This design was run with modified .lib files in place of the original ASAP7 PDK's. Gate delays, capacitances and power were changed (see the excerpt below), so these are not the results of the original ASAP7. The PDK's .lef, .gds and wire RC files are unchanged.

### src/rtl/serial_add_pkg.sv
// Shared types and defaults for the bit-serial adder controller.
package serial_add_pkg;

  localparam int SA_WIDTH_DEFAULT = 8;

  typedef enum logic [1:0] {
    IDLE = 2'd0,
    RUN  = 2'd1,
    DONE = 2'd2
  } state_t;

endpackage

### src/rtl/half_adder.sv
// One-bit half adder cell; purely combinational.
module half_adder (
  input  logic a_i,
  input  logic b_i,
  output logic s_o,
  output logic c_o
);

  assign s_o = a_i ^ b_i;
  assign c_o = a_i & b_i;

endmodule

### src/rtl/serial_add_ctrl.sv
// Bit-serial adder: one full-adder slice stepped over WIDTH cycles, done WIDTH cycles after accept.
// start is only honoured in IDLE; there is no queueing, so a requester must hold or re-assert it.
module serial_add_ctrl
  import serial_add_pkg::*;
#(
  parameter int WIDTH = SA_WIDTH_DEFAULT
) (
  input  logic             clk,
  input  logic             rst_n,
  input  logic             start,
  input  logic [WIDTH-1:0] a,
  input  logic [WIDTH-1:0] b,
  output logic             busy,
  output logic             done,
  output logic [WIDTH-1:0] sum,
  output logic             cout
);

  localparam int CW = (WIDTH > 1) ? $clog2(WIDTH) : 1;
  localparam logic [CW-1:0] CNT_LAST = CW'(WIDTH - 1);

  state_t           state_q, state_d;
  logic [WIDTH-1:0] a_sh_q, a_sh_d;
  logic [WIDTH-1:0] b_sh_q, b_sh_d;
  logic [WIDTH-1:0] sum_q, sum_d;
  logic [CW-1:0]    cnt_q, cnt_d;
  logic             carry_q, carry_d;
  logic             cout_q, cout_d;

  logic ha0_s, ha0_c, ha1_c, bit_s, bit_co;

  // Full-adder slice: two half adders, carries ORed.
  half_adder u_ha0 (
    .a_i (a_sh_q[0]),
    .b_i (b_sh_q[0]),
    .s_o (ha0_s),
    .c_o (ha0_c)
  );

  half_adder u_ha1 (
    .a_i (ha0_s),
    .b_i (carry_q),
    .s_o (bit_s),
    .c_o (ha1_c)
  );

  assign bit_co = ha0_c | ha1_c;

  always_ff @(posedge clk) begin
    if (!rst_n) begin
      state_q <= IDLE;
      a_sh_q  <= '0;
      b_sh_q  <= '0;
      sum_q   <= '0;
      cnt_q   <= '0;
      carry_q <= 1'b0;
      cout_q  <= 1'b0;
    end else begin
      state_q <= state_d;
      a_sh_q  <= a_sh_d;
      b_sh_q  <= b_sh_d;
      sum_q   <= sum_d;
      cnt_q   <= cnt_d;
      carry_q <= carry_d;
      cout_q  <= cout_d;
    end
  end

  always_comb begin
    state_d = state_q;
    a_sh_d  = a_sh_q;
    b_sh_d  = b_sh_q;
    sum_d   = sum_q;
    cnt_d   = cnt_q;
    carry_d = carry_q;
    cout_d  = cout_q;
    unique case (state_q)
      IDLE: begin
        if (start) begin
          state_d = RUN;
          a_sh_d  = a;
          b_sh_d  = b;
          sum_d   = '0;
          cnt_d   = '0;
          carry_d = 1'b0;
        end
      end
      RUN: begin
        // LSB first: each result bit enters at the top and walks down to its place.
        a_sh_d  = a_sh_q >> 1;
        b_sh_d  = b_sh_q >> 1;
        sum_d   = {bit_s, sum_q[WIDTH-1:1]};
        carry_d = bit_co;
        cnt_d   = cnt_q + CW'(1);
        if (cnt_q == CNT_LAST) begin
          state_d = DONE;
          cout_d  = bit_co;
        end
      end
      DONE: begin
        state_d = IDLE;
      end
      default: begin
        state_d = IDLE;
      end
    endcase
  end

  // Outputs decode straight from flops; no input reaches an output combinationally.
  assign busy = (state_q == RUN);
  assign done = (state_q == DONE);
  assign sum  = sum_q;
  assign cout = cout_q;

endmodule

### config.mk
export PLATFORM = asap7
export DESIGN_NAME = serial_add_ctrl
export DESIGN_NICKNAME = d
export VERILOG_FILES = /design/src/rtl/serial_add_pkg.sv /design/src/rtl/half_adder.sv /design/src/rtl/serial_add_ctrl.sv
export SDC_FILE = /design/constraint.sdc
export NUM_CORES = 1
export LEC_CHECK = 0
export ABC_AREA = 1
export BUFFER_PORTS_ARGS = -buffer_cell BUFx2_ASAP7_75t_R
export CELL_PAD_IN_SITES_DETAIL_PLACEMENT = 2
export CELL_PAD_IN_SITES_GLOBAL_PLACEMENT = 2
export CORE_UTILIZATION = 39
export CORNER = WC
export DETAILED_ROUTE_END_ITERATION = 8
export PLACE_DENSITY = 0.83
export SLEW_MARGIN = 0
export SYNTH_ARGS = -nofsm -noshare
export SYNTH_HDL_FRONTEND = slang
export SYNTH_HIERARCHICAL = 1
export SYNTH_MINIMUM_KEEP_SIZE = 0
export SYNTH_SLANG_ARGS = --single-unit
export WC_NLDM_LIB_FILES = /design/modified/asap7sc7p5t_AO_RVT_SS_nldm_211120.lib /design/modified/asap7sc7p5t_INVBUF_RVT_SS_nldm_220122.lib /design/modified/asap7sc7p5t_OA_RVT_SS_nldm_211120.lib /design/modified/asap7sc7p5t_SIMPLE_RVT_SS_nldm_211120.lib /design/modified/asap7sc7p5t_SEQ_RVT_SS_nldm_220123.lib
### constraint.sdc
# times in ps, capacitances in fF
create_clock -name clk -period 390 [get_ports clk]
set_input_delay 58.5 -clock clk [delete_from_list [all_inputs] [get_ports clk]]
set_output_delay 58.5 -clock clk [all_outputs]
set_load 5 [all_outputs]
### asap7_excerpts/config.mk
# From asap7/config.mk (excerpt)
# A value set with ?= is a default, which the design's own settings replace.
export DONT_USE_CELLS          = *x1p*_ASAP7* *xp*_ASAP7*
export DONT_USE_CELLS          += SDF* ICG*
export MIN_ROUTING_LAYER       ?= M2
export MIN_CLK_ROUTING_LAYER   ?= M4
export MAX_ROUTING_LAYER       ?= M7
### asap7_excerpts/tech.lef
# From asap7/lef/asap7_tech_1x_201209.lef (excerpt)
LAYER M2
  TYPE ROUTING ;
  DIRECTION HORIZONTAL ;
  WIDTH 0.018 ;
  PITCH 0.045 0.036 ;
END M2
LAYER M3
  TYPE ROUTING ;
  DIRECTION VERTICAL ;
  PITCH 0.036 ;
  WIDTH 0.018 ;
END M3
LAYER M4
  TYPE ROUTING ;
  DIRECTION HORIZONTAL ;
  PITCH 0.048 ;
  WIDTH 0.024 ;
END M4
LAYER M5
  TYPE ROUTING ;
  DIRECTION VERTICAL ;
  PITCH 0.048 ;
  WIDTH 0.024 ;
END M5
LAYER M6
  TYPE ROUTING ;
  DIRECTION HORIZONTAL ;
  PITCH 0.064 ;
  WIDTH 0.032 ;
END M6
LAYER M7
  TYPE ROUTING ;
  DIRECTION VERTICAL ;
  PITCH 0.064 ;
  WIDTH 0.032 ;
  TYPE ROUTING ;
  DIRECTION VERTICAL ;
END M7
# From asap7/lef/asap7sc7p5t_28_R_1x_220121a.lef (excerpt)
SITE asap7sc7p5t
  CLASS CORE ;
  SIZE 0.054 BY 0.270 ;
END asap7sc7p5t
### asap7_excerpts/setRC.tcl
# From asap7/setRC.tcl (excerpt)
# Resistance in kohm and capacitance in fF, per um of wire. Final timing uses extracted values instead.
set_layer_rc -layer M2 -resistance 4.62311E-02 -capacitance 1.84542E-01
set_layer_rc -layer M3 -resistance 3.63251E-02 -capacitance 1.53955E-01
set_layer_rc -layer M4 -resistance 2.03083E-02 -capacitance 1.89434E-01
set_layer_rc -layer M5 -resistance 1.93005E-02 -capacitance 1.71593E-01
set_layer_rc -layer M6 -resistance 1.18619E-02 -capacitance 1.76146E-01
set_layer_rc -layer M7 -resistance 1.25311E-02 -capacitance 1.47030E-01
set_wire_rc -signal -resistance 3.23151E-02 -capacitance 1.73323E-01
set_wire_rc -clock -resistance 5.13971E-02 -capacitance 1.44549E-01
### asap7_excerpts/modified/cells.lib
/* Modified .lib (not the original ASAP7 values) */
/* An excerpt, not the whole library; the values are the modified ones that the flow read. Cells:
   for some kinds of gate, the type with the most total area after synthesis (run 1). It also covers
   part of the worst setup path after layout (run 1). Delay tables are given for some arcs of that
   path, cut to the rows and columns near its slews and loads. Further tables are examples, with
   their first few index points only. All files have the units and conditions of the first. Other
   cells, attributes and tables are omitted. */
/* /design/modified/asap7sc7p5t_AO_RVT_SS_nldm_211120.lib (modified) */
library (asap7sc7p5t_AO_RVT_SS_nldm_211120) {
  delay_model : table_lookup;
  capacitive_load_unit (1,ff);
  leakage_power_unit : "1pW";
  time_unit : "1ps";
  voltage_unit : "1V";
  nom_voltage : 0.63;
  lu_table_template (delay_template_7x7_x1) {
    variable_1 : input_net_transition;
    variable_2 : total_output_net_capacitance;
  }
  power_lut_template (power_template_7x7_x1) {
    variable_1 : input_transition_time;
    variable_2 : total_output_net_capacitance;
  }
  cell (AOI21x1_ASAP7_75t_R) {
    area : 0.11664;
    leakage_power () {
      value : 2713.15;
    }
    pin (Y) {
      direction : output;
      function : "(!A1 * !B) + (!A2 * !B)";
      timing () {
        related_pin : "A1";
        timing_sense : negative_unate;
        timing_type : combinational;
        cell_rise (delay_template_7x7_x1) {
          index_1 ("5, 10, 20");
          index_2 ("0.36, 0.72");
          values ( \
            "9.6356, 11.6022", \
            "10.5867, 12.5676", \
            "12.3867, 14.4643" \
          );
        }
      }
      internal_power () {
        related_pin : "B";
        when : "(!A1 * !A2)";
        rise_power (power_template_7x7_x1) {
          index_1 ("5, 10");
          index_2 ("0.36, 0.72, 1.44");
          values ( \
            "0.168548, 0.170612, 0.172619", \
            "0.165643, 0.166737, 0.169578" \
          );
        }
      }
    }
    pin (A1) {
      direction : input;
      capacitance : 0.741204;
    }
    pin (A2) {
      direction : input;
      capacitance : 0.637453;
    }
    pin (B) {
      direction : input;
      capacitance : 0.767772;
    }
  }
}
/* /design/modified/asap7sc7p5t_INVBUF_RVT_SS_nldm_220122.lib (modified) */
library (asap7sc7p5t_INVBUF_RVT_SS_nldm_211120) {
  lu_table_template (delay_template_7x7_x1) {
    variable_1 : input_net_transition;
    variable_2 : total_output_net_capacitance;
  }
  cell (BUFx2_ASAP7_75t_R) {
    area : 0.0729;
    pin (Y) {
      direction : output;
      function : "A";
      timing () {
        related_pin : "A";
        timing_sense : positive_unate;
        timing_type : combinational;
        cell_rise (delay_template_7x7_x1) {
          index_1 ("40, 80");
          index_2 ("5.76, 11.52, 23.04");
          values ( \
            "54.7749, 74.4974, 113.728", \
            "65.8703, 85.732, 124.834" \
          );
        }
      }
    }
    pin (A) {
      direction : input;
      capacitance : 0.491305;
    }
  }
  cell (BUFx6f_ASAP7_75t_R) {
    area : 0.1458;
    leakage_power () {
      value : 9335.22;
    }
    pin (Y) {
      direction : output;
      function : "A";
    }
    pin (A) {
      direction : input;
      capacitance : 1.08566;
    }
  }
  cell (INVx1_ASAP7_75t_R) {
    area : 0.04374;
    leakage_power () {
      value : 1202.17;
    }
    pin (Y) {
      direction : output;
      function : "!A";
    }
    pin (A) {
      direction : input;
      capacitance : 0.61928;
    }
  }
  cell (INVx2_ASAP7_75t_R) {
    area : 0.05832;
    pin (Y) {
      direction : output;
      function : "!A";
      timing () {
        related_pin : "A";
        timing_sense : negative_unate;
        timing_type : combinational;
        cell_fall (delay_template_7x7_x1) {
          index_1 ("40, 80");
          index_2 ("2.88, 5.76, 11.52");
          values ( \
            "21.2343, 29.3044, 42.3421", \
            "29.0447, 40.275, 56.5831" \
          );
        }
      }
    }
    pin (A) {
      direction : input;
      capacitance : 1.18702;
    }
  }
}
/* /design/modified/asap7sc7p5t_OA_RVT_SS_nldm_211120.lib (modified) */
library (asap7sc7p5t_OA_RVT_SS_nldm_211120) {
  lu_table_template (delay_template_7x7_x1) {
    variable_1 : input_net_transition;
    variable_2 : total_output_net_capacitance;
  }
  cell (OAI21x1_ASAP7_75t_R) {
    area : 0.11664;
    leakage_power () {
      value : 2749.26;
    }
    pin (Y) {
      direction : output;
      function : "(!A1 * !A2) + (!B)";
      timing () {
        related_pin : "A1";
        timing_sense : negative_unate;
        timing_type : combinational;
        cell_rise (delay_template_7x7_x1) {
          index_1 ("5, 10");
          index_2 ("0.72, 1.44");
          values ( \
            "12.8453, 16.8201", \
            "14.0445, 18.0004" \
          );
        }
      }
    }
    pin (A1) {
      direction : input;
      capacitance : 0.966546;
    }
    pin (A2) {
      direction : input;
      capacitance : 0.821905;
    }
    pin (B) {
      direction : input;
      capacitance : 1.09751;
    }
  }
}
/* /design/modified/asap7sc7p5t_SIMPLE_RVT_SS_nldm_211120.lib (modified) */
library (asap7sc7p5t_SIMPLE_RVT_SS_nldm_211120) {
  lu_table_template (delay_template_7x7_x1) {
    variable_1 : input_net_transition;
    variable_2 : total_output_net_capacitance;
  }
  power_lut_template (power_template_7x7_x1) {
    variable_1 : input_transition_time;
    variable_2 : total_output_net_capacitance;
  }
  cell (AND3x1_ASAP7_75t_R) {
    area : 0.08748;
    leakage_power () {
      value : 3905.2;
    }
    pin (Y) {
      direction : output;
      function : "(A * B * C)";
      timing () {
        related_pin : "A";
        timing_sense : positive_unate;
        timing_type : combinational;
        cell_rise (delay_template_7x7_x1) {
          index_1 ("5, 10, 20");
          index_2 ("0.72, 1.44, 2.88");
          values ( \
            "36.5702, 43.2228, 54.7642", \
            "37.9506, 44.564, 56.1384", \
            "41.1148, 47.7477, 59.3139" \
          );
        }
      }
    }
    pin (A) {
      direction : input;
      capacitance : 0.504775;
    }
    pin (B) {
      direction : input;
      capacitance : 0.470242;
    }
    pin (C) {
      direction : input;
      capacitance : 0.469516;
    }
  }
  cell (NOR2x1_ASAP7_75t_R) {
    area : 0.08748;
    leakage_power () {
      value : 2272.25;
    }
    pin (Y) {
      direction : output;
      function : "(!A * !B)";
      timing () {
        related_pin : "B";
        timing_sense : negative_unate;
        timing_type : combinational;
        cell_rise (delay_template_7x7_x1) {
          index_1 ("20, 40, 80");
          index_2 ("2.88, 5.76");
          values ( \
            "22.3534, 35.7651", \
            "26.981, 40.3807", \
            "34.6473, 49.8764" \
          );
        }
      }
      internal_power () {
        related_pin : "B";
        rise_power (power_template_7x7_x1) {
          index_1 ("5, 10, 20");
          index_2 ("0.72, 1.44");
          values ( \
            "0.0949034, 0.0962846", \
            "0.0923589, 0.0940156", \
            "0.0903062, 0.091654" \
          );
        }
      }
    }
    pin (A) {
      direction : input;
      capacitance : 0.658143;
    }
    pin (B) {
      direction : input;
      capacitance : 0.668958;
    }
  }
}
/* /design/modified/asap7sc7p5t_SEQ_RVT_SS_nldm_220123.lib (modified) */
library (asap7sc7p5t_SEQ_RVT_SS_nldm_220123) {
  lu_table_template (delay_template_7x7) {
    variable_1 : input_net_transition;
    variable_2 : total_output_net_capacitance;
  }
  power_lut_template (passive_power_template_7x1) {
    variable_1 : input_transition_time;
  }
  cell (DFFHQNx1_ASAP7_75t_R) {
    area : 0.2916;
    leakage_power () {
      value : 6139.07;
    }
    pin (QN) {
      direction : output;
      function : "IQN";
      timing () {
        related_pin : "CLK";
        timing_sense : non_unate;
        timing_type : rising_edge;
        cell_rise (delay_template_7x7) {
          index_1 ("40, 80");
          index_2 ("1.44, 2.88, 5.76");
          values ( \
            "95.0267, 108.416, 131.005", \
            "106.112, 119.504, 142.096" \
          );
        }
      }
    }
    pin (CLK) {
      direction : input;
      capacitance : 0.348378;
      internal_power () {
        when : "(!D * !QN)";
        fall_power (passive_power_template_7x1) {
          index_1 ("5, 10");
          values ( \
            "0.356529, 0.354867" \
          );
        }
      }
    }
    pin (D) {
      direction : input;
      capacitance : 0.409286;
    }
    ff (IQN,IQNN) {
      clocked_on : "CLK";
      next_state : "!D";
    }
  }
}
The following results are with the modified .lib, not the original.
# Yosys cells after proc, flatten, opt, wreduce, memory -nomap -nowiden
# Cells that the tools add are included.
dict set report classes {
  n_addsub 1
  eq_ne 5
  muxes 13
  bitwise_logic 5
  reduce_logical 5
}
# op count
set op_table {}
lappend op_table {{$pmux W8 S2} 3}
lappend op_table {{$mux W8} 3}
lappend op_table {{$pmux W3 S2} 1}
lappend op_table {{$reduce_and A2 Y1} 3}
lappend op_table {{$mux W2} 2}
lappend op_table {{$pmux W2 S2} 1}
lappend op_table {{$add A3 B1 Y3 const B} 1}
lappend op_table {{$eq A3 B3 Y1 const B} 1}
lappend op_table {{$mux W3} 1}
lappend op_table {{$and A1 B1 Y1} 2}
lappend op_table {{$eq A2 B1 Y1 const B} 1}
lappend op_table {{$eq A2 B2 Y1 const B} 1}
lappend op_table {{$logic_not A2 Y1} 1}
lappend op_table {{$ne A2 B1 Y1 const B} 1}
lappend op_table {{$ne A2 B2 Y1 const B} 1}
lappend op_table {{$pmux W1 S2} 1}
lappend op_table {{$reduce_bool A2 Y1} 1}
lappend op_table {{$xor A1 B1 Y1} 2}
lappend op_table {{$mux W1} 1}
lappend op_table {{$or A1 B1 Y1} 1}
dict set report totals {
  regBits 31
  input_bits 19
  out_inout_bits 11
  elab_cells 36
}

# Longest topological paths before layout
# Gate-level depths: netlist (run 1).
dict set report depth {
  ltp_word 4
  depth_mapped 10
  depth_no_buf 10
}

# By module
# Netlist (run 1), hierarchy kept.
# module n_inst cells_each area_each_um2 seq_area_each_um2
set modules_own_cells {}
lappend modules_own_cells {serial_add_ctrl 1 204 24.669 9.040}
lappend modules_own_cells {half_adder 2 5 0.496 0.000}

# Worst setup path after synthesis (run 1)
# OpenSTA, ideal clock, no wires.
dict set report synth_path {
  path_kind {flip-flop to flip-flop}
  start {register state_q[1]}
  end {register cout_q (netlist: cout)}
  setup_ps 30.5
  t_arrival_ps 236.5
  required_ps 359.5
  path_slack_ps 123.0
  stages_incl_launch_ff 6
  n_path_buf 1
  period_less_slack_ps 267.0
  cell_sequence {DFFHQNx1 > INVx2 > NOR2x1 > BUFx4f > AOI21x1 > NOR3x1}
}
dict set report synth_between {
  elab_chain_len 2
}
# item line
set synth_lines {}
lappend synth_lines {{from (decl)} serial_add_ctrl.sv:22} ;# state_t state_q, state_d;
lappend synth_lines {{from (signal assigned)} serial_add_ctrl.sv:59} ;# state_q <= state_d;
lappend synth_lines {{$eq A2 B1 Y1} serial_add_ctrl.sv:77} ;# unique case (state_q)
lappend synth_lines {{$reduce_and A2 Y1 (no line)} --}
lappend synth_lines {{to (signal assigned)} serial_add_ctrl.sv:65} ;# cout_q <= cout_d;
lappend synth_lines {{to (decl)} serial_add_ctrl.sv:28} ;# logic cout_q, cout_d;
# Every way passes these cells.
# A chain may end at the register's enable or synchronous reset.

# Final worst setup path (run 1)
dict set report layout_path {
  start {register state_q[1]}
  end {output busy}
}
dict set report layout_between {
  elab_chain_len 1
}
# item line
set layout_lines {}
lappend layout_lines {{$eq A2 B1 Y1} serial_add_ctrl.sv:110} ;# assign busy = (state_q == RUN);
lappend layout_lines {{to (decl)} serial_add_ctrl.sv:13} ;# output logic busy,
# Every way passes these cells.

# Cells and area after synthesis (run 1), for the excerpt's cell types
# cell_type count area_um2
set synth_cell_usage {}
lappend synth_cell_usage {DFFHQNx1 31 9.040}
lappend synth_cell_usage {AOI21x1 34 3.966}
lappend synth_cell_usage {NOR2x1 38 3.324}
lappend synth_cell_usage {INVx1 55 2.406}
lappend synth_cell_usage {OAI21x1 15 1.750}
lappend synth_cell_usage {BUFx6f 6 0.875}
lappend synth_cell_usage {INVx2 5 0.292}
lappend synth_cell_usage {AND3x1 1 0.087}
lappend synth_cell_usage {{other types (10)} 29 3.922}
lappend synth_cell_usage {total 214 25.661}

# Worst setup path after layout (run 1), arc by arc
# Loads are pin plus wire capacitance. Wire resistance can move a delay away from a plain table lookup.
dict set report layout_launch {
  path_kind {flip-flop to output port}
  launch_clock_arrival_ps 78.7
}
# cell_type pins edge_in_out wire_delay_in_ps in_slew_ps fanout output_load_fF cell_delay_ps out_arrival_ps
set layout_arcs {}
lappend layout_arcs {DFFHQNx1 {CLK -> QN} {rise -> rise} 0.0 47.1 2 1.81 100.4 179.2}
lappend layout_arcs {INVx2 {A -> Y} {rise -> fall} 0.1 47.5 5 3.62 24.8 204.1}
lappend layout_arcs {NOR2x1 {B -> Y} {fall -> rise} 0.4 27.7 8 5.55 36.2 240.6}
lappend layout_arcs {BUFx2 {A -> Y} {rise -> rise} 1.0 67.7 1 5.84 61.9 303.4}
dict set report layout_capture {
  t_arrival_ps 305.1
  required_ps 331.5
  path_slack_ps 26.4
}

The following results are with the modified .lib, not the original.
==> PnR_summary.wiki, run 1 <==
{| class="wikitable"
! Metric !! Value
|-
| Slew at the pin closest to its max-slew limit || 138 ps
|-
| Detailed-placement wirelength estimate || 342 um
|-
| Number of hold violations in the final report || 0
|-
| Cell at the root of the clock tree || BUFx2
|-
| Combined global-route utilization of all metal layers || under 10%
|-
| Post-layout minimum cycle time || 364 ps
|-
| Clock tree from TritonCTS || built
|-
| Pwr per Cell Area || 4200 nW/um^2
|-
| Final cycle utilization of the critical path || 93.2%
|-
| Worst-Skew Late Latency || 79 ps
|-
| H-Tree Depth || 2
|-
| Final wirelength || 429 um
|-
| Diodes inserted || 0
|-
| Worst R2R Start || state_q[1]
|-
| Final number of setup-violating endpoints || 0
|-
| Sequential element share of the synthesized area || a little over a third
|-
| Wire per inst || about 1.4 um
|-
| Maximum frequency from static timing analysis || 2.75 GHz
|-
| Clk_skew || between 6 and 7 ps
|-
| Cells on worst reg2reg path || 6
|-
| Cells after Synth || 214
|-
| First-pass GRT wire length || 739 um
|-
| Die Width || 10.1 um
|-
| Kind of capture point of the worst setup path || output port
|-
| Global placement routability congestion || between 0.4 and 0.5
|-
| Post-route core utilization || 46.5%
|-
| Class of the tightest hold or removal check || in2reg
|-
| Data required time of the critical path || 332 ps
|-
| Core footprint || 63.0 sq um
|-
| Critical Path Start Type || flip-flop
|-
| Number of design-rule violations left by the first detailed-router iteration || 11
|-
| Reg clk slew, reported paths || 47 ps
|-
| Share of post-route cells with drive strength above 1 || roughly 23%
|-
| Number of maximum-capacitance constraint violations || 0
|-
| Clock buffer depth || 2
|-
| Peak VDD IR || 0.850 mV
|-
| Least setup slack across all paths after layout || ~26 ps
|-
| Via count normalized by instance count || 5.38
|-
| Cts bufs inserted || 5
|-
| Resized Gates After CTS || 0
|-
| Remaining design rule violation count || 0
|-
| Area after DPL || 28.6 sq um
|-
| Initial Utilization || ~40%
|-
| Worst setup path startpoint || state_q[1]
|-
| Total Power Consumption || 0.123 mW
|-
| Flop and latch count out of synthesis || 31
|-
| Grt ovf || 0
|-
| Crit path max fanout || 8
|-
| # rows || 29
|-
| Maximum number of pins on one net before global-route repair || 23
|-
| Drt first pass iters || 2
|-
| Static leakage || 520 nW
|-
| Die height || 10.1 um
|-
| Mapped Area || 25.7 sq um
|-
| Reg2reg end || b_sh_q[6]
|-
| Total of buffers placed on input and output ports || 29
|-
| Critical setup path kind || reg2out
|-
| Unrepaired setup endpoints after global routing || no
|-
| Synth Warn # || 34
|-
| Total die area || a little over 100 sq um
|-
| Remaining antenna violation count after routing || 0
|-
| Number of nets produced by synthesis || around 230
|-
| Nets@finish || 265
|-
| Synth Area per Inst || 0.120 sq um
|-
| Area of all placed cells without fillers || 29.3 sq um
|-
| Number of top-level pins || 30
|-
| Vias after detailed routing || 1641
|-
| Area growth syn-to-layout || 14.1%
|-
| Sink Count || 31
|-
| Worst reg2reg setup slack || 82 ps
|-
| Number of distinct library cell variants in the gate-level netlist after synthesis || 18
|-
| Via count of the first global-routing pass || 1723
|-
| Max Transition Viols Final || 0
|-
| Critical Path AT || just over 300 ps
|-
| Run status || complete, no violations
|-
| Setup slack at placement || 76.4 ps
|-
| Capturing instance or port of the critical path || busy
|-
| Slew HR || 56.9%
|-
| Total negative slack for setup checks || 0 ps
|}
-- synthesized netlist by cell type --
master / n / share of area, %
INVx2: 5 / 1.1
AOI22x1: 10 / 5.7
AOI211x1: 2 / 1.4
OAI21x1: 15 / 6.8
NOR3x1: 4 / 2.5
DFFHQNx1: 31 / 35
NOR2x1: 38 / 13
AO21x1: 1 / 0.34
BUFx4f: 2 / 0.91
BUFx3: 2 / 0.68
AOI21x1: 34 / 15
OA21x2: 2 / 0.80
NOR2x2: 4 / 2.3
INVx1: 55 / 9.4
INVx3: 1 / 0.28
BUFx6f: 6 / 3.4
AND3x1: 1 / 0.34
BUFx5: 1 / 0.45
-- sequential cells by signal, indices dropped and copies added (netlist names) --
signal and cells:
state_q 2, sum 8, cnt_q 3, a_sh_q 8
carry_q 1, b_sh_q 8, cout 1
-- worst min path at each step --
stage                      to  cells after the start    from  slack [ps]
detailed placement     sum[0]                      3  sum[0]          89
global placement       sum[0]                      3  sum[0]          87
floorplan            cnt_q[2]                      3   start          70
global route        a_sh_q[7]                      4    a[7]           5
CTS                  cnt_q[2]                      4   start           9
finish               cnt_q[2]                      4   start          11
-- cells by family after synthesis --
logic type	share of synthesized area [%]
flip-flops	35.2
AO/OA/AOI/OAI	30.5
buffers and inverters	16.3
AND/OR/NAND/NOR	18.1
-- power breakdown --
part	total (mW)	switching, mW	internal, mW
registers	0.0638	0.00175	0.0619
clock network	0.0324	0.0231	0.00933
logic	0.0269	0.0178	0.00875
-- layout by cell type (no fill, tap or decap), drive strengths merged --
master  synthesis  final
NOR3            4      4
OA21            2      2
BUF            11     41
AOI211          2      2
AOI21          34     34
AND3            1      1
INV            61     64
DFFHQN         31     31
AOI22          10     10
NOR2           42     42
OAI21          15     15
AO21            1      1
-- routing by layer --
layer,vias to the layer above,global-route usage [%],wire length (um)
M1,714,-,-
M2,864,12.2,174
M3,40,11.0,207
M4,23,2.39,25
M5,0,2.70,21
M6,0,0,0
M7,-,0,0
-- worst max-delay path, cell delays in order (launching register included) --
cell,delay [ps]
DFFHQNx1,100
INVx2,25
NOR2x1,36
BUFx2,62
-- per-stage QoR --
stage               cells  hold WS [ps]
floorplan             214          69.8
global placement      296          87.2
detailed placement    296          89.3
CTS                   304          9.36
global route          305          5.10
finish                305          11.5
-- cell type report --
class	instances	area [sq um]
Tap cell	58	1.69
Clock inverter	3	0.190
Sequential cell	31	9.04
Clock buffer	5	0.365
Inverter	61	2.77
Timing Repair Buffer	36	2.78
Fill cell	456	33.7
Multi-Input combinational cell	111	12.5
-- repair_timing --
item / in CTS / in global routing
hold buffers: 0 / 0
setup buffers: 0 / 1
setup endpoints to repair: 0 / 1
(Power assumes the default switching activity.)
==> run 2: changes to the inputs <==
clock period = 420 ps   (was 390 ps; I/O delays follow)
The following results are with the modified .lib, not the original.
==> PnR_summary.wiki, run 2 (synthesis results as in run 1) <==
{| class="wikitable"
! Metric !! Value
|-
| Tightest hold margin || between 15 and 20 ps
|-
| Static leakage || 519 nW
|-
| Vias after detailed routing || 1625
|-
| Drt first pass iters || 3
|-
| Slew at the pin closest to its max-slew limit || 145 ps
|-
| Number of top-level pins || 30
|-
| Internal power consumption || 0.0827 mW
|-
| Maximum number of pins on one net before global-route repair || 28
|-
| Critical Path AT || about 320 ps
|-
| Final wirelength || 427 um
|-
| Core footprint || 63.0 sq um
|-
| M2 WL || 170 um
|-
| Post-layout minimum cycle time || 381 ps
|-
| Least setup slack across all paths after layout || 38.6 ps
|-
| Global Route M3 Usage || 11.6%
|-
| Grt ovf || 0
|-
| Run status || complete, no violations
|-
| Clk_skew || a little over 6 ps
|-
| First-pass GRT wire length || 740 um
|-
| Remaining antenna violation count after routing || 0
|-
| Most frequent standard cell in the layout excluding fill and tap cells || INVx1
|-
| Remaining design rule violation count || 0
|-
| Final cycle utilization of the critical path || 90.8%
|-
| Crit path max fanout || 7
|-
| Total die area || 102 sq um
|-
| Most utilized layer in the global route result || M3
|-
| Die Width || 10.1 um
|-
| Most frequent cells in the layout || 55 x INVx1, 38 x NOR2x1, 35 x BUFx2, 34 x AOI21x1, 31 x DFFHQNx1
|-
| Sink Count || 31
|-
| Critical Path Max Stage Delay || 110 ps
|-
| Detailed-placement wirelength estimate || 336 um
|-
| Max Transition Viols Final || 0
|-
| Critical setup path kind || reg2out
|-
| Total of buffers placed on input and output ports || 29
|-
| Clock tree from TritonCTS || built
|-
| Diodes inserted || 0
|-
| Fraction of power consumed by the clock network || 30.8%
|-
| # rows || 29
|-
| Area growth syn-to-layout || 14.0%
|-
| Worst-Skew Late Latency || 78 ps
|-
| M4 Usage GRT || 2.72%
|-
| Switching power || about 0.038 mW
|-
| M2 GRT Util || 11.2%
|-
| Maximum frequency from static timing analysis || 2.62 GHz
|-
| Proportion of total power due to net switching || 31.5%
|-
| Unrepaired setup endpoints after global routing || no
|-
| Share of post-route cells with drive strength above 1 || 21.7%
|-
| Sequential power share || 48.8%
|-
| Nets@finish || 262
|-
| Routed wl M3 || around 210 um
|-
| Die height || 10.1 um
|-
| Peak VDD IR || 0.780 mV
|-
| CTS Hold Bufs || 0
|-
| Pwr per Cell Area || 4150 nW/um^2
|-
| Number of design-rule violations left by the first detailed-router iteration || 15
|-
| Part of the total power dissipated in combinational logic || 20.4%
|-
| H-Tree Depth || 2
|-
| Via count normalized by instance count || between 5 and 6
|-
| Total negative slack for setup checks || 0 ps
|-
| Data required time of the critical path || 357 ps
|-
| CP cell instances || INVx2 > NOR2x1 > BUFx2
|-
| Via count of the first global-routing pass || between 1.5k and 2k
|-
| Number of maximum-capacitance constraint violations || 0
|-
| Slew HR || 54.5%
|-
| Class of the tightest hold or removal check || in2reg
|-
| Setup bufs post-CTS || 0
|-
| Setup slack at placement || roughly 100 ps
|-
| Number of hold violations in the final report || 0
|-
| Wire per inst || 1.41 um
|-
| Initial Utilization || 40.7%
|-
| Resized Gates After CTS || 0
|-
| M4 Routed Length || 25 um
|-
| Fill count || 455
|-
| Master of the slowest instance on the critical path || DFFHQNx1
|-
| Kind of capture point of the worst setup path || output port
|-
| Clock buffer depth || 2
|-
| Critical Path Start Type || flip-flop
|-
| Cts bufs inserted || 5
|-
| Final number of setup-violating endpoints || 0
|-
| Cell at the root of the clock tree || BUFx2
|-
| Kind of cell with the highest combined delay on the critical path || flip-flops
|-
| Buffers plus inverters on the worst setup path || 2
|-
| Global placement routability congestion || between 0.5 and 0.6
|-
| Combined global-route utilization of all metal layers || a little under 6%
|-
| Reg clk slew, reported paths || 43 ps
|}
run 2: worst reg2reg max path: stages, from the launching register on:
cell	delay [ps]
DFFHQNx1	110
INVx2	29
NOR2x1	40
BUFx3	75
AOI22x1	25
INVx1	18
run 2: through the flow:
stage	power, mW	cells	utilization [%]	cell area (sq um)
2_1_floorplan	0.0835	214	-	25.7
3_3_place_gp	0.0862	294	45.2	28.5
3_5_place_dp	0.0867	294	45.2	28.5
4_1_cts	0.123	302	46.4	29.3
5_1_grt	0.127	302	46.4	29.3
6_report	0.121	302	46.4	29.3
run 2: worst paths after layout:
path                            startpoint  depth (start not counted)        to  slack [ps]
worst max-delay path            state_q[1]                          3      busy          39
worst min-delay path                 start                          4  cnt_q[2]          15
worst min register to register      sum[0]                          3    sum[0]          88
worst max register to register  state_q[1]                          5    sum[3]         103
run 2: power groups by stage:
stage / Combinational (mW) / Sequential [mW] / Clock [mW]
after floorplan: 0.0221 / 0.0613 / 0
after global placement: 0.0247 / 0.0615 / 0
after detailed placement: 0.0251 / 0.0615 / 0
after CTS: 0.0252 / 0.0593 / 0.0383
after global routing: 0.0268 / 0.0595 / 0.0404
final: 0.0248 / 0.0593 / 0.0374
run 2: layout make-up:
cell class	count	area [sq um]	area share [%]
multi-input cells	111	12.5	42.6
repair buffers	33	2.52	8.62
clock buffers	8	0.787	2.69
inverters	61	2.77	9.47
well taps	58	1.69	5.78
flip-flops and latches	31	9.04	30.9
run 2: metal layers:
| metal | vias up | share of wire (%) |
|---|---|---|
| M4 | 24 | 5.9 |
| M3 | 47 | 48 |
| M5 | 0 | 5.9 |
| M7 | - | 0 |
| M6 | 0 | 0 |
| M2 | 846 | 40 |
| M1 | 708 | - |
==> run 3: changes to the inputs <==
CAP_MARGIN = 15   (was unset)
CELL_PAD_IN_SITES_DETAIL_PLACEMENT = unset   (was 2)
CELL_PAD_IN_SITES_GLOBAL_PLACEMENT = unset   (was 2)
CORE_UTILIZATION = 48   (was 39)
PLACE_DENSITY = 0.67   (was 0.83)
The following results are with the modified .lib, not the original.
==> PnR_summary.wiki, run 3 (synthesis results as in run 1) <==
{| class="wikitable"
! Metric !! Value
|-
| Total Power Consumption || 0.121 mW
|-
| Number of hold violations in the final report || 0
|-
| CP cell instances || INVx2 > NOR2x2 > BUFx2
|-
| Worst-Skew Late Latency || 77 ps
|-
| Vias after detailed routing || 1608
|-
| Remaining antenna violation count after routing || 0
|-
| Combined global-route utilization of all metal layers || 5.80%
|-
| Die Width || ~9.3 um
|-
| Crit path max fanout || 12
|-
| Kind of cell with the highest combined delay on the critical path || flip-flops
|-
| Buffers plus inverters on the worst setup path || 2
|-
| Diodes inserted || 0
|-
| Cell at the root of the clock tree || BUFx2
|-
| Core footprint || 50.8 sq um
|-
| Critical setup path kind || reg2out
|-
| Slew at the pin closest to its max-slew limit || 141 ps
|-
| Least setup slack across all paths after layout || 42.8 ps
|-
| Most frequent standard cell in the layout excluding fill and tap cells || INVx1
|-
| Clock buffer depth || 2
|-
| Drt first pass iters || 2
|-
| Area of all placed cells without fillers || 29.2 sq um
|-
| Unrepaired setup endpoints after global routing || no
|-
| Area growth syn-to-layout || 13.8%
|-
| Slew HR || 55.8%
|-
| Total die area || about 87 sq um
|-
| Maximum number of pins on one net before global-route repair || 34
|-
| Die height || 9.31 um
|-
| Final number of setup-violating endpoints || 0
|-
| Clock tree from TritonCTS || built
|-
| Share of post-route cells with drive strength above 1 || 22.1%
|-
| Via count of the first global-routing pass || 1562
|-
| Detailed-placement wirelength estimate || around 270 um
|-
| Final wirelength || approximately 360 um
|-
| H-Tree Depth || 2
|-
| Pwr per Cell Area || 4140 nW/um^2
|-
| Sink Count || 31
|-
| Most frequent cells in the layout || 55 x INVx1, 37 x NOR2x1, 35 x BUFx2, 34 x AOI21x1, 31 x DFFHQNx1
|-
| Number of design-rule violations left by the first detailed-router iteration || 52
|-
| Number of maximum-capacitance constraint violations || 0
|-
| Setup bufs post-CTS || 0
|-
| Total of buffers placed on input and output ports || 29
|-
| Via count normalized by instance count || 5.43
|-
| Maximum frequency from static timing analysis || 2.65 GHz
|-
| Critical Path Max Stage Delay || 112 ps
|-
| Data required time of the critical path || 357 ps
|-
| Total negative slack for setup checks || 0 ps
|-
| Post-layout minimum cycle time || 377 ps
|-
| Fill count || 309
|-
| Area after DPL || 28.4 sq um
|-
| Kind of capture point of the worst setup path || output port
|-
| Critical Path Start Type || flip-flop
|-
| Critical Path AT || around 310 ps
|-
| M4 Routed Length || 20 um
|-
| # rows || 26
|-
| Reg clk slew, reported paths || 43 ps
|-
| Clk_skew || 6.20 ps
|-
| Placed cell count || 288
|-
| First-pass GRT wire length || 647 um
|-
| Routed wl M3 || 172 um
|-
| Remaining design rule violation count || 0
|-
| Number of top-level pins || 30
|-
| Class of the tightest hold or removal check || in2reg
|-
| Grt ovf || 0
|-
| Final cycle utilization of the critical path || 89.8%
|-
| M2 WL || 146 um
|-
| Run status || complete, no violations
|-
| Global placement routability congestion || between 0.5 and 0.6
|-
| Setup slack at placement || 97.7 ps
|-
| Cts bufs inserted || 5
|-
| Master of the slowest instance on the critical path || DFFHQNx1
|-
| Max Transition Viols Final || 0
|-
| Peak VDD IR || roughly 1 mV
|-
| Initial Utilization || between 50% and 60%
|-
| Nets@finish || 262
|-
| Wire per inst || 1.22 um
|-
| Static leakage || about 520 nW
|-
| Count of placed standard cells in the final layout, fillers left out || 296
|-
| CTS Hold Bufs || 0
|}
run 3: changes by cell type in the layout (fill, tap and decap cells not counted):
cell and change:
BUFx3 -1, BUFx6f +1, NOR2x1 -1, NOR2x2 +1
run 3: power by group:
part / switching (mW) / internal [mW]
Clock: 0.0197 / 0.0173
Sequential: 0.00158 / 0.0576
Combinational: 0.0162 / 0.00802
run 3: through the flow:
| step | hold slack, ps | util [%] |
|---|---|---|
| after detailed placement | 89.5 | 55.8 |
| after global routing | 12.0 | 57.5 |
| after floorplan | 74.3 | - |
| final | 16.6 | 57.5 |
| after CTS | 14.2 | 57.4 |
| after global placement | 88.3 | 55.8 |
run 3: area by class of cell:
type / count / area [sq um] / area share [%]
sequential: 31 / 9.04 / 31.0
tap: 52 / 1.52 / 5.19
clock buffer: 8 / 0.787 / 2.70
multi-input combinational: 111 / 12.5 / 42.8
timing repair buffer: 33 / 2.58 / 8.84
inverter: 61 / 2.77 / 9.49
run 3: per-layer routing:
metal / share of wire [%] / vias to the layer above / global-route usage (%)
M1: - / 708 / -
M6: 0 / 0 / 0
M5: 5.8 / 0 / 2.89
M3: 48 / 49 / 10.6
M2: 41 / 827 / 12.4
M4: 5.6 / 24 / 2.63
M7: 0 / - / 0
run 3: final timing paths:
path,end,slack (ps),startpoint,cells after the start
max,busy,43,state_q[1],3
min,cnt_q[2],17,start,4
max reg2reg,a_sh_q[0],113,state_q[1],6
min reg2reg,a_sh_q[0],89,a_sh_q[1],3
run 3: worst reg2reg max path: stages, from the launching register on:
cell      delay, ps
DFFHQNx1        112
INVx2            34
NOR2x2           32
BUFx3            63
NOR2x1           18
AOI21x1          12
AOI21x1          14
run 3: timing repair:
action,CTS,global route
endpoints found under the hold margin,0,0
endpoints found under the setup margin,0,1
resized for setup,0,1
